<file path="src/rtl/lpm_sequencer.sv">
// rtl/lpm_sequencer.sv - three-cycle LPM sequencer: program-memory byte load into the register file, optional Z post-increment
module lpm_sequencer #(
  parameter int PM_ADDR_W = 14,
  parameter int Z_W       = 16
) (
  input  logic                 clk,
  input  logic                 reset_n,
  input  logic                 start,
  input  logic [1:0]           mode,
  input  logic [4:0]           rd_in,
  input  logic [Z_W-1:0]       z_in,
  input  logic [15:0]          pm_data,
  output logic                 busy,
  output logic                 stall_fetch,
  output logic                 pm_sel,
  output logic [PM_ADDR_W-1:0] pm_addr,
  output logic                 rf_we,
  output logic [4:0]           rf_waddr,
  output logic [7:0]           rf_wdata,
  output logic                 z_we,
  output logic [Z_W-1:0]       z_wdata,
  output logic                 done
);

  typedef enum logic [1:0] {S_IDLE, S_ADDR, S_READ, S_WB} state_t;

  state_t         state_q, state_d;
  logic [1:0]     mode_q, mode_d;
  logic [Z_W-1:0] z_q, z_d;
  logic [4:0]     rd_q, rd_d;
  logic [7:0]     byte_q, byte_d;

  always_ff @(posedge clk) begin
    if (!reset_n) begin
      state_q <= S_IDLE;
      mode_q  <= 2'b00;
      z_q     <= '0;
      rd_q    <= 5'd0;
      byte_q  <= 8'h00;
    end else begin
      state_q <= state_d;
      mode_q  <= mode_d;
      z_q     <= z_d;
      rd_q    <= rd_d;
      byte_q  <= byte_d;
    end
  end

  // Outputs depend only on state and latched fields, never on start.
  always_comb begin
    state_d     = state_q;
    mode_d      = mode_q;
    z_d         = z_q;
    rd_d        = rd_q;
    byte_d      = byte_q;
    busy        = 1'b0;
    stall_fetch = 1'b0;
    pm_sel      = 1'b0;
    pm_addr     = '0;
    rf_we       = 1'b0;
    rf_waddr    = 5'd0;
    rf_wdata    = 8'h00;
    z_we        = 1'b0;
    z_wdata     = '0;
    done        = 1'b0;

    case (state_q)
      S_IDLE: begin
        if (start && mode != 2'b11) begin
          mode_d  = mode;
          z_d     = z_in;
          rd_d    = (mode == 2'b00) ? 5'd0 : rd_in;
          state_d = S_ADDR;
        end
      end
      S_ADDR: begin
        busy        = 1'b1;
        stall_fetch = 1'b1;
        pm_sel      = 1'b1;
        pm_addr     = z_q[PM_ADDR_W:1];
        state_d     = S_READ;
      end
      S_READ: begin
        busy        = 1'b1;
        stall_fetch = 1'b1;
        pm_sel      = 1'b1;
        pm_addr     = z_q[PM_ADDR_W:1];
        byte_d      = z_q[0] ? pm_data[15:8] : pm_data[7:0];
        state_d     = S_WB;
      end
      S_WB: begin
        busy     = 1'b1;
        rf_we    = 1'b1;
        rf_waddr = rd_q;
        rf_wdata = byte_q;
        done     = 1'b1;
        // Post-increment loses to the loaded byte when the destination is R30/R31.
        if (mode_q == 2'b10 && rd_q[4:1] != 4'b1111) begin
          z_we    = 1'b1;
          z_wdata = z_q + {{(Z_W-1){1'b0}}, 1'b1};
        end
        state_d = S_IDLE;
      end
      default: state_d = S_IDLE;
    endcase
  end

endmodule

</file>
<file path="config.mk">
export PLATFORM = asap7
export DESIGN_NAME = lpm_sequencer
export DESIGN_NICKNAME = d
export VERILOG_FILES = /design/src/rtl/lpm_sequencer.sv
export SDC_FILE = /design/constraint.sdc
export NUM_CORES = 1
export LEC_CHECK = 0
export BUFFER_PORTS_ARGS = -buffer_cell BUFx2_ASAP7_75t_R
export CELL_PAD_IN_SITES_DETAIL_PLACEMENT = 1
export CELL_PAD_IN_SITES_GLOBAL_PLACEMENT = 2
export CORE_MARGIN = 1
export CORE_UTILIZATION = 30
export CORNER = BC
export CTS_BUF_LIST = BUFx4_ASAP7_75t_R BUFx8_ASAP7_75t_R BUFx16f_ASAP7_75t_R
export DETAILED_ROUTE_END_ITERATION = 8
export PLACE_DENSITY = 0.91
export RECOVER_POWER = 100
export SYNTH_ARGS = -nofsm -noshare
export SYNTH_HDL_FRONTEND = slang
export SYNTH_SLANG_ARGS = --single-unit
export TNS_END_PERCENT = 1
</file>
<file path="constraint.sdc">
# times in ps, capacitances in fF
create_clock -name clk -period 179 [get_ports clk]
set_input_delay 0 -clock clk [delete_from_list [all_inputs] [get_ports clk]]
set_output_delay 0 -clock clk [all_outputs]
set_load 1 [all_outputs]
</file>
==> summary.txt, run 1 <==
Timing
  • Fin. Hold Viols: 0
  • Min Tclk post-route: 205 ps
  • Clock skew: 1.76 ps
  • Pins Over Slew Limit: 0
  • Setup ws final: -26.2 ps
  • RSZ-0062 raised after global routing: true
  • Slew Limit Headroom: 76.7%
  • Final period util: 115%
  • Fmax: 4870 MHz
  • Final setup viols: 33
  • Worst-Margin Slew: 74.4 ps

Route
  • DRT iter0 DRCs: 24
  • DR pass1 iterations: 2
  • Routed Antenna Nets: 0
  • DR DRC count: 0
  • Via density: 5.64
  • Vias post-DR: 2565
  • Routed WL: 722 um
  • Avg WL per Cell: 1.59 um

Cells and area
  • Total area of multi-input combinational cells: 16.7 sq um
  • FF+latch area: 9.62 sq um
  • Design area: 42.4 sq um
  • Area Overhead vs Synth: 46.5%
  • FILL cells: 682
  • Final Net Count: 425
  • Fraction of layout instances using a drive strength above 1: 63.2%
  • Ant diodes: 0
  • Layout Cells excl Fill: 455

CTS
  • CTS root buffer: BUFx4
  • Reg clk slew, reported paths: 15 ps
  • H-tree levels: 2
  • Skew-Pair Late Insertion Delay: 40 ps
  • Clock buffer count from CTS: 5
  • Clk sinks: 33
  • Clk buf depth: 2
  • CTS tree: done

Yosys
  • Count of cell types in the netlist: 27
  • Post-Syn Instances: 232
  • Synthesis-stage register bit count: 33
  • Synthesized Nets: 274
  • Synth warn: 1
  • Seq/Total Area, Yosys: 33.3%
  • Netlist Area Pre-Place: 28.9 sq um
  • Avg Inst Size Synth: 0.125 sq um

Placement
  • DP Area: 37.0 sq um
  • GP Congestion: 0.511
  • HPWL after detailed placement: 539 um
  • Port-buffer cells: 90
  • Placed Instances: 389

Die
  • Die W: 11.8 um
  • Total core area: 95.0 sq um
  • Initial Util: 30.4%
  • Die area: 140 sq um
  • Die H: 11.8 um
  • Row count: 36
  • I/O Pins: 91

Setup path
  • Worst path cell trace: OR4x2 -> OR3x2 -> OR3x1 -> AND3x2 -> BUFx3
  • Worst path required time: 179 ps
  • Critical path arrival: 205 ps
  • Worst-path fanout max: 7
  • Crit path max-delay family: simple AND/OR/NAND/NOR gates
  • Crit path largest cell delay: 41 ps
  • WP buf/inv: 1
  • CP startpoint kind: flip-flop
  • CP endpoint kind: output pin
  • Critical-path top delay cell: DFFHQNx1
  • Critical path type: flip-flop to output pin

Global route
  • Largest net degree at the start of global routing: 34
  • Total congestion overflow: 0
  • First-pass GRT wire length: 1170 um
  • Vias in the first global route: 2690
  • Global router's overall resource usage: 6.45%

Power and ir drop
  • Comb power frac: 32.3%
  • Int Pwr: 566 uW
  • Clk pwr share: 24.3%
  • NetSw: 229 uW
  • Sequential power share: 43.4%
  • Lkg Pwr: 27.7 nW
  • Switching Fraction: 28.8%
  • Max rail drop VDD: 4.75 mV
  • Power Density: 18800 mW/mm^2

Outcome
  • Status: complete, but fails checks
  • Failing checks: negative setup slack

Flow run
  • Max-cap check violation count: 0

Hold path
  • Hold/Removal Path Class: primary input to flip-flop
-- repair_timing --
item	CTS	global route
hold endpoints to repair	32	0
resized for setup	10	6
pin swaps	10	4
endpoints found under the setup margin	33	33
hold buffers	54	0
setup buffers	4	1
cloned	0	0
-- synth_stat cells --
cell,instances,area share (%)
XOR2x2,3,1.7
INVx1,6,0.91
AND3x4,2,1.4
XNOR2x2,1,0.55
AND3x2,3,1.1
OR4x1,3,1.1
NOR2x1,33,10
OA211x2,29,12
NAND2x1,29,8.8
AOI21x1,2,0.81
OR5x1,1,0.40
DFFHQNx1,33,33
BUFx2,17,4.3
AND3x1,8,2.4
OR4x2,1,0.40
BUFx12f,1,0.91
OR3x1,7,2.1
BUFx3,1,0.30
INVx3,1,0.25
OAI21x1,8,3.2
OR3x4,1,0.45
OR2x2,7,2.1
AND4x1,2,0.71
BUFx6f,5,2.5
AO21x1,9,2.7
AND2x2,14,4.2
OA21x2,5,1.8
-- state kept, by name, summed over array words and instances (netlist names) --
signal,flops
z_q,16
byte_q,8
rd_q,5
mode_q,2
state_q,2
-- metal layers --
layer	wire length, um	GRT usage [%]
M7	0	0
M5	42	2.41
M4	57	2.68
M2	282	13.2
M3	340	13.2
M6	0	0
-- worst min-delay path: stages --
cell     delay [ps]
BUFx2            10
BUFx2            12
BUFx2            12
OA211x2          21
-- cell type report --
type	count	area share [%]
timing repair buffer	168	30.4
multi-input combinational	168	39.3
inverter	7	0.723
sequential	33	22.7
tap	72	4.96
clock buffer	7	1.86
-- cells in the final DEF (no fill, tap or decap), drive strengths merged --
| cell | Yosys | final |
|---|---|---|
| OR3 | 8 | 8 |
| AOI21 | 2 | 2 |
| OA21 | 5 | 5 |
| BUF | 24 | 175 |
| OR5 | 1 | 1 |
| OA211 | 29 | 29 |
| NOR2 | 33 | 33 |
| OR4 | 4 | 4 |
| OAI21 | 8 | 8 |
| OR2 | 7 | 7 |
| AO21 | 9 | 9 |
| XNOR2 | 1 | 1 |
| AND4 | 2 | 2 |
| NAND2 | 29 | 29 |
| AND3 | 13 | 13 |
| AND2 | 14 | 14 |
| XOR2 | 3 | 3 |
| DFFHQN | 33 | 33 |
| INV | 7 | 7 |
-- power by group through the flow --
stage                     Sequential [mW]  Clock (mW)  Combinational, mW
after global routing                0.347       0.205              0.272
after floorplan                     0.358           0              0.169
final                               0.346       0.193              0.257
after CTS                           0.345       0.196              0.262
after global placement              0.355           0              0.229
after detailed placement            0.356           0              0.230
-- kinds of logic after synthesis --
kind of cell / count (synthesis) / share of synthesized area, %
XOR/XNOR: 4 / 2.22
flip-flops: 33 / 33.3
buffers and inverters: 31 / 9.17
AO/OA/AOI/OAI: 53 / 20.2
AND/OR/NAND/NOR: 111 / 35.1
-- metrics by stage --
stage               power (mW)  worst slack [ps]  utilization (%)  hold slack [ps]  TNS [ps]
global placement         0.584              7.02             39.0             22.5         0
floorplan                0.527              12.9                -             11.1         0
finish                   0.796             -26.2             44.6             2.31      -455
global route             0.823             -31.6             44.6             1.29      -752
CTS                      0.804             -26.4             44.5            0.880      -439
detailed placement       0.586              5.89             39.0             22.6         0
-- worst paths after layout --
path | cells past startpoint | startpoint | slack (ps) | endpoint
setup / recovery | 5 | z_q[0] | -26 | z_wdata[13]
hold / removal | 4 | z_in[14] | 2 | z_q[14]
setup reg to reg | 6 | state_q[1] | 5 | z_q[6]
hold reg to reg | 2 | mode_q[1] | 53 | mode_q[1]
Note: power is estimated with default switching activity, not from simulation.
==> run 2: changes to the inputs <==
- HOLD_SLACK_MARGIN: default -> 15.0
==> summary.txt, run 2 (synthesis results as in run 1) <==
Setup path
  • Critical path arrival: 204 ps (was 205 ps)
  • Worst-path fanout max: 7 (unchanged)
  • Crit path max-delay family: simple AND/OR/NAND/NOR gates (unchanged)
  • Critical path type: flip-flop to output pin (unchanged)
  • R2r startpoint: state_q[0] (was state_q[1])
  • Critical-path top delay cell: DFFHQNx1 (unchanged)
  • Crit path to: z_wdata[13] (unchanged)
  • Worst path required time: 179 ps (about the same)
  • CP startpoint: z_q[0] (unchanged)
  • Crit path largest cell delay: 41 ps (about the same)
  • CP endpoint kind: output pin (unchanged)
  • Reg2reg setup slack: -3 ps (was 5 ps)
  • Reg-to-Reg End: rd_q[3] (was z_q[6])
  • WP buf/inv: 1 (unchanged)
  • Worst path cell trace: OR4x2 -> OR3x2 -> OR3x1 -> AND3x2 -> BUFx3 (unchanged)
  • R2R cell count: 6 (unchanged)
  • CP startpoint kind: flip-flop (unchanged)
  • Levels on crit path: 5 (unchanged)

Flow run
  • Max-cap check violation count: 0 (unchanged)

Die
  • Row count: 36 (unchanged)
  • Die area: 140 sq um (unchanged)
  • Die W: 11.8 um (unchanged)
  • Initial Util: 30.4% (unchanged)
  • I/O Pins: 91 (unchanged)
  • Total core area: 95.0 sq um (unchanged)
  • Die H: 11.8 um (unchanged)

Power and ir drop
  • Lkg Pwr: 30.6 nW (was 27.7 nW)
  • Max rail drop VDD: 5.48 mV (was 4.75 mV)
  • Power Density: 18200 mW/mm^2 (was 18800 mW/mm^2)

Cells and area
  • Fraction of layout instances using a drive strength above 1: 67.7% (was 63.2%)
  • Regs by FF count: z_q (16), byte_q (8), rd_q (5) (unchanged)
  • Final Net Count: 478 (was 425)
  • Ant diodes: 0 (unchanged)
  • Most frequent cells in the layout: BUFx2, NOR2x1, DFFHQNx1 (unchanged)
  • Largest register FFs: 16 (unchanged)
  • FF+latch area: 9.62 sq um (unchanged)
  • Total area of multi-input combinational cells: 16.7 sq um (unchanged)
  • FILL cells: 733 (was 682)
  • Area Overhead vs Synth: 60.4% (was 46.5%)
  • Commonest non-fill, non-tap cell in the layout: BUFx2 (unchanged)
  • Largest Register: z_q (unchanged)

Global route
  • Largest net degree at the start of global routing: 34 (unchanged)
  • Total congestion overflow: 0 (unchanged)
  • M2 usage: 14.2% (was 13.2%)
  • M3 track demand over resource: 15.4% (was 13.2%)
  • First-pass GRT wire length: 1300 um (was 1170 um)
  • Gr busiest metal: M3 (unchanged)
  • Global router's overall resource usage: 7.18% (was 6.45%)
  • Grt M4 use: 2.97% (was 2.68%)
  • Vias in the first global route: 2965 (was 2690)

Route
  • DR DRC count: 0 (unchanged)
  • Routed WL: 806 um (was 722 um)
  • Vias post-DR: 2840 (was 2565)
  • DRT iter0 DRCs: 34 (was 24)
  • Avg WL per Cell: 1.59 um (about the same)
  • DR pass1 iterations: 2 (unchanged)
  • Routed Antenna Nets: 0 (unchanged)
  • Via density: 5.59 (was 5.64)

Outcome
  • Status: complete, but fails checks (unchanged)
  • Failing checks: negative setup slack (unchanged)

CTS
  • CTS root buffer: BUFx4 (unchanged)
  • Reg clk slew, reported paths: 15 ps (about the same)
  • Clock buffer count from CTS: 5 (unchanged)
  • Clk buf depth: 2 (unchanged)
  • Clk sinks: 33 (unchanged)
  • CTS tree: done (unchanged)
  • Skew-Pair Late Insertion Delay: 40 ps (about the same)
  • H-tree levels: 2 (unchanged)

Timing
  • Clock skew: 2.22 ps (was 1.76 ps)
  • Min Tclk post-route: 204 ps (was 205 ps)
  • Final setup viols: 50 (was 33)
  • Fmax: 4890 MHz (was 4870 MHz)
  • Worst hold slack: 15.0 ps (was 2.31 ps)
  • RSZ-0062 raised after global routing: true (unchanged)
  • Fin. Hold Viols: 0 (unchanged)
  • Pins Over Slew Limit: 0 (unchanged)
  • Final period util: 114% (was 115%)
  • Slew Limit Headroom: 76.5% (was 76.7%)
  • Setup ws final: -25.4 ps (was -26.2 ps)
  • Worst-Margin Slew: 75.1 ps (was 74.4 ps)

Placement
  • GP Congestion: 0.511 (unchanged)
  • Post-Place Setup Slack: 5.89 ps (unchanged)
  • HPWL after detailed placement: 539 um (unchanged)
  • Port-buffer cells: 90 (unchanged)

Hold path
  • Hold/Removal Path Class: primary input to flip-flop (unchanged)
## run 2: how the worst min path moves through the flow
stage | start | end | slack, ps | cells after the start
2_1_floorplan | mode[0] | mode_q[0] | 11 | 1
3_3_place_gp | z_in[14] | z_q[14] | 22 | 2
3_5_place_dp | z_in[14] | z_q[14] | 23 | 2
4_1_cts | z_in[0] | z_q[0] | -3 | 3
5_1_grt | z_in[14] | z_q[14] | 15 | 5
6_report | z_in[14] | z_q[14] | 15 | 5
## run 2: timing repair
action | in CTS | in global routing
pin swaps | 10 | 3
setup buffers | 4 | 1
hold buffers | 102 | 5
resized for setup | 10 | 8
endpoints found under the setup margin | 33 | 53
hold endpoints to repair | 33 | 4
## run 2: per-layer routing
metal	part of all wire [%]	wire length, um
M6	0	0
M5	5.0	40
M4	8.6	69
M7	0	0
M3	50	402
M2	36	294
## run 2: per-stage QoR
stage	instance area (sq um)	util (%)	power, mW	TNS [ps]	instances
2_1_floorplan	28.9	-	0.527	0	232
4_1_cts	45.8	48.2	0.842	-439	502
6_report	46.4	48.8	0.845	-494	508
3_5_place_dp	37.0	39.0	0.586	0	389
5_1_grt	46.4	48.8	0.874	-888	508
3_3_place_gp	37.0	39.0	0.584	0	389
## run 2: cell type report
| cell class | count | area share, % |
|---|---|---|
| well taps | 72 | 4.52 |
| clock buffers | 7 | 1.70 |
| inverters | 7 | 0.660 |
| repair buffers | 221 | 36.5 |
| multi-input cells | 168 | 35.9 |
| flip-flops and latches | 33 | 20.7 |
## run 2: worst register-to-register path, stage by stage (launching register included)
cell	delay, ps
DFFHQNx1	44
BUFx2	22
AND4x1	44
AND3x1	25
BUFx2	13
OA21x2	14
BUFx2	13
## run 2: power breakdown
group          internal, mW  leakage [nW]  switching, mW
clock                 0.105         0.609         0.0887
sequential            0.322          5.36         0.0239
combinational         0.175          24.7          0.131
==> run 3: changes to the inputs <==
- PLACE_DENSITY: 0.91 -> 0.87
==> summary.txt, run 3 (synthesis results as in run 1) <==
Placement
  • Placed Instances: 391 (was 389)
  • GP Congestion: 0.506 (was 0.511)
  • HPWL after detailed placement: 555 um (was 539 um)
  • Port-buffer cells: 90 (unchanged)

Die
  • Die W: 11.8 um (unchanged)
  • Initial Util: 30.4% (unchanged)
  • Row count: 36 (unchanged)
  • Die H: 11.8 um (unchanged)
  • Die area: 140 sq um (unchanged)
  • I/O Pins: 91 (unchanged)
  • Total core area: 95.0 sq um (unchanged)

Setup path
  • Worst-path fanout max: 7 (unchanged)
  • Crit path largest cell delay: 39 ps (was 41 ps)
  • Worst path cell trace: OR4x2 -> BUFx3 -> OR2x6 -> XOR2x2 -> AND2x2 -> BUFx2 (was OR4x2 -> OR3x2 -> OR3x1 -> AND3x2 -> BUFx3)
  • WP buf/inv: 2 (was 1)
  • R2R cell count: 7 (was 6)
  • CP endpoint kind: output pin (unchanged)
  • Crit path max-delay family: simple AND/OR/NAND/NOR gates (unchanged)
  • Critical path arrival: 203 ps (was 204 ps)
  • Levels on crit path: 6 (was 5)
  • CP startpoint kind: flip-flop (unchanged)
  • Worst path required time: 179 ps (about the same)
  • Critical path type: flip-flop to output pin (unchanged)
  • Critical-path top delay cell: DFFHQNx1 (unchanged)

Cells and area
  • Largest register FFs: 16 (unchanged)
  • Commonest non-fill, non-tap cell in the layout: BUFx2 (unchanged)
  • Regs by FF count: z_q (16), byte_q (8), rd_q (5) (unchanged)
  • Area Overhead vs Synth: 58.9% (was 60.4%)
  • Ant diodes: 0 (unchanged)
  • Largest Register: z_q (unchanged)
  • Final Net Count: 475 (was 478)
  • Most frequent cells in the layout: BUFx2, NOR2x1, DFFHQNx1 (unchanged)
  • Fin util: 48.4% (was 48.8%)
  • Layout Cells excl Fill: 504 (was 508)
  • Fraction of layout instances using a drive strength above 1: 67.6% (was 67.7%)
  • FILL cells: 737 (was 733)

Route
  • DR pass1 iterations: 4 (was 2)
  • Avg WL per Cell: 1.63 um (was 1.59 um)
  • Vias post-DR: 2831 (was 2840)
  • Via density: 5.62 (was 5.59)
  • Routed Antenna Nets: 0 (unchanged)
  • DRT iter0 DRCs: 50 (was 34)
  • Routed WL: 822 um (was 806 um)
  • DR DRC count: 0 (unchanged)

Timing
  • Setup ws final: -24.2 ps (was -25.4 ps)
  • Worst-Margin Slew: 82.4 ps (was 75.1 ps)
  • Final setup viols: 31 (was 50)
  • Clock skew: 2.17 ps (was 2.22 ps)
  • Slew Limit Headroom: 74.2% (was 76.5%)
  • Min Tclk post-route: 203 ps (was 204 ps)
  • Fmax: 4920 MHz (was 4890 MHz)
  • RSZ-0062 raised after global routing: true (unchanged)
  • Fin. Hold Viols: 0 (unchanged)
  • Final period util: 114% (about the same)
  • Pins Over Slew Limit: 0 (unchanged)

Power and ir drop
  • Lkg Pwr: 30.2 nW (was 30.6 nW)
  • Max rail drop VDD: 3.88 mV (was 5.48 mV)
  • Power Density: 17700 mW/mm^2 (was 18200 mW/mm^2)

Hold path
  • Hold/Removal Path Class: primary input to flip-flop (unchanged)
  • Hold path depth: 3 (was 5)

Outcome
  • Failing checks: negative setup slack (unchanged)
  • Status: complete, but fails checks (unchanged)

Global route
  • First-pass GRT wire length: 1320 um (was 1300 um)
  • Global router's overall resource usage: 7.33% (was 7.18%)
  • Vias in the first global route: 3012 (was 2965)
  • Largest net degree at the start of global routing: 34 (unchanged)
  • Total congestion overflow: 0 (unchanged)

CTS
  • Clk sinks: 33 (unchanged)
  • H-tree levels: 2 (unchanged)
  • Clk buf depth: 2 (unchanged)
  • Reg clk slew, reported paths: 15 ps (about the same)
  • CTS tree: done (unchanged)
  • Clock buffer count from CTS: 5 (unchanged)
  • Skew-Pair Late Insertion Delay: 40 ps (about the same)
  • CTS root buffer: BUFx4 (unchanged)

Flow run
  • Max-cap check violation count: 0 (unchanged)
run 3: path summary, 6_finish.rpt:
check	start	to	slack (ps)
worst min-delay path	reset_n	rd_q[0]	15
worst max register to register	state_q[1]	z_q[12]	0.5
worst min register to register	mode_q[1]	mode_q[1]	53
worst max-delay path	z_q[2]	z_wdata[8]	-24
run 3: area by class of cell:
cell class                      count  area, sq um  area share [%]
Clock buffer                        5        0.510            1.11
Clock inverter                      1       0.0583           0.127
Inverter                            7        0.306           0.666
Multi-Input combinational cell    168         16.8            36.5
Sequential cell                    33         9.62            20.9
Tap cell                           72         2.10            4.57
Timing Repair Buffer              218         16.6            36.1
run 3: worst register-to-register path, stage by stage, from the launching register on:
cell      delay [ps]
DFFHQNx1          40
BUFx2             20
NAND2x1           11
OR3x2             30
BUFx6f            21
NAND2x1           15
OA211x2           22
BUFx2             13
run 3: routing by layer:
metal	routed length, um	vias to the layer above	global-route usage, %
M7	0	-	0
M6	0	0	0
M1	-	1182	-
M3	405	134	15.8
M5	46	0	2.59
M4	76	47	2.97
M2	294	1468	14.3
run 3: power breakdown:
group          leakage, nW  switching [mW]  internal, mW  total, mW
Combinational         24.5           0.131         0.177      0.308
Sequential            5.36          0.0244         0.322      0.346
Clock                0.413          0.0896        0.0689      0.158
Total                 30.2           0.245         0.567      0.812
run 3: stage by stage:
stage	cell area, sq um	hold WS, ps	power, mW	setup WS, ps	setup TNS [ps]
after floorplan	28.9	11.1	0.527	12.9	0
after global placement	37.2	22.5	0.586	14.4	0
after detailed placement	37.2	22.6	0.589	12.6	0
after CTS	45.8	2.77	0.814	-24.6	-304
after global routing	46.0	15.1	0.841	-29.3	-583
final	46.0	14.9	0.812	-24.2	-348
run 3: what timing repair did:
| action | in CTS | in global routing |
|---|---|---|
| pin swaps | 10 | 4 |
| resized for setup | 16 | 5 |
| endpoints found under the setup margin | 31 | 39 |
| setup buffers | 2 | 0 |
| hold endpoints to repair | 33 | 9 |
| hold buffers | 102 | 3 |
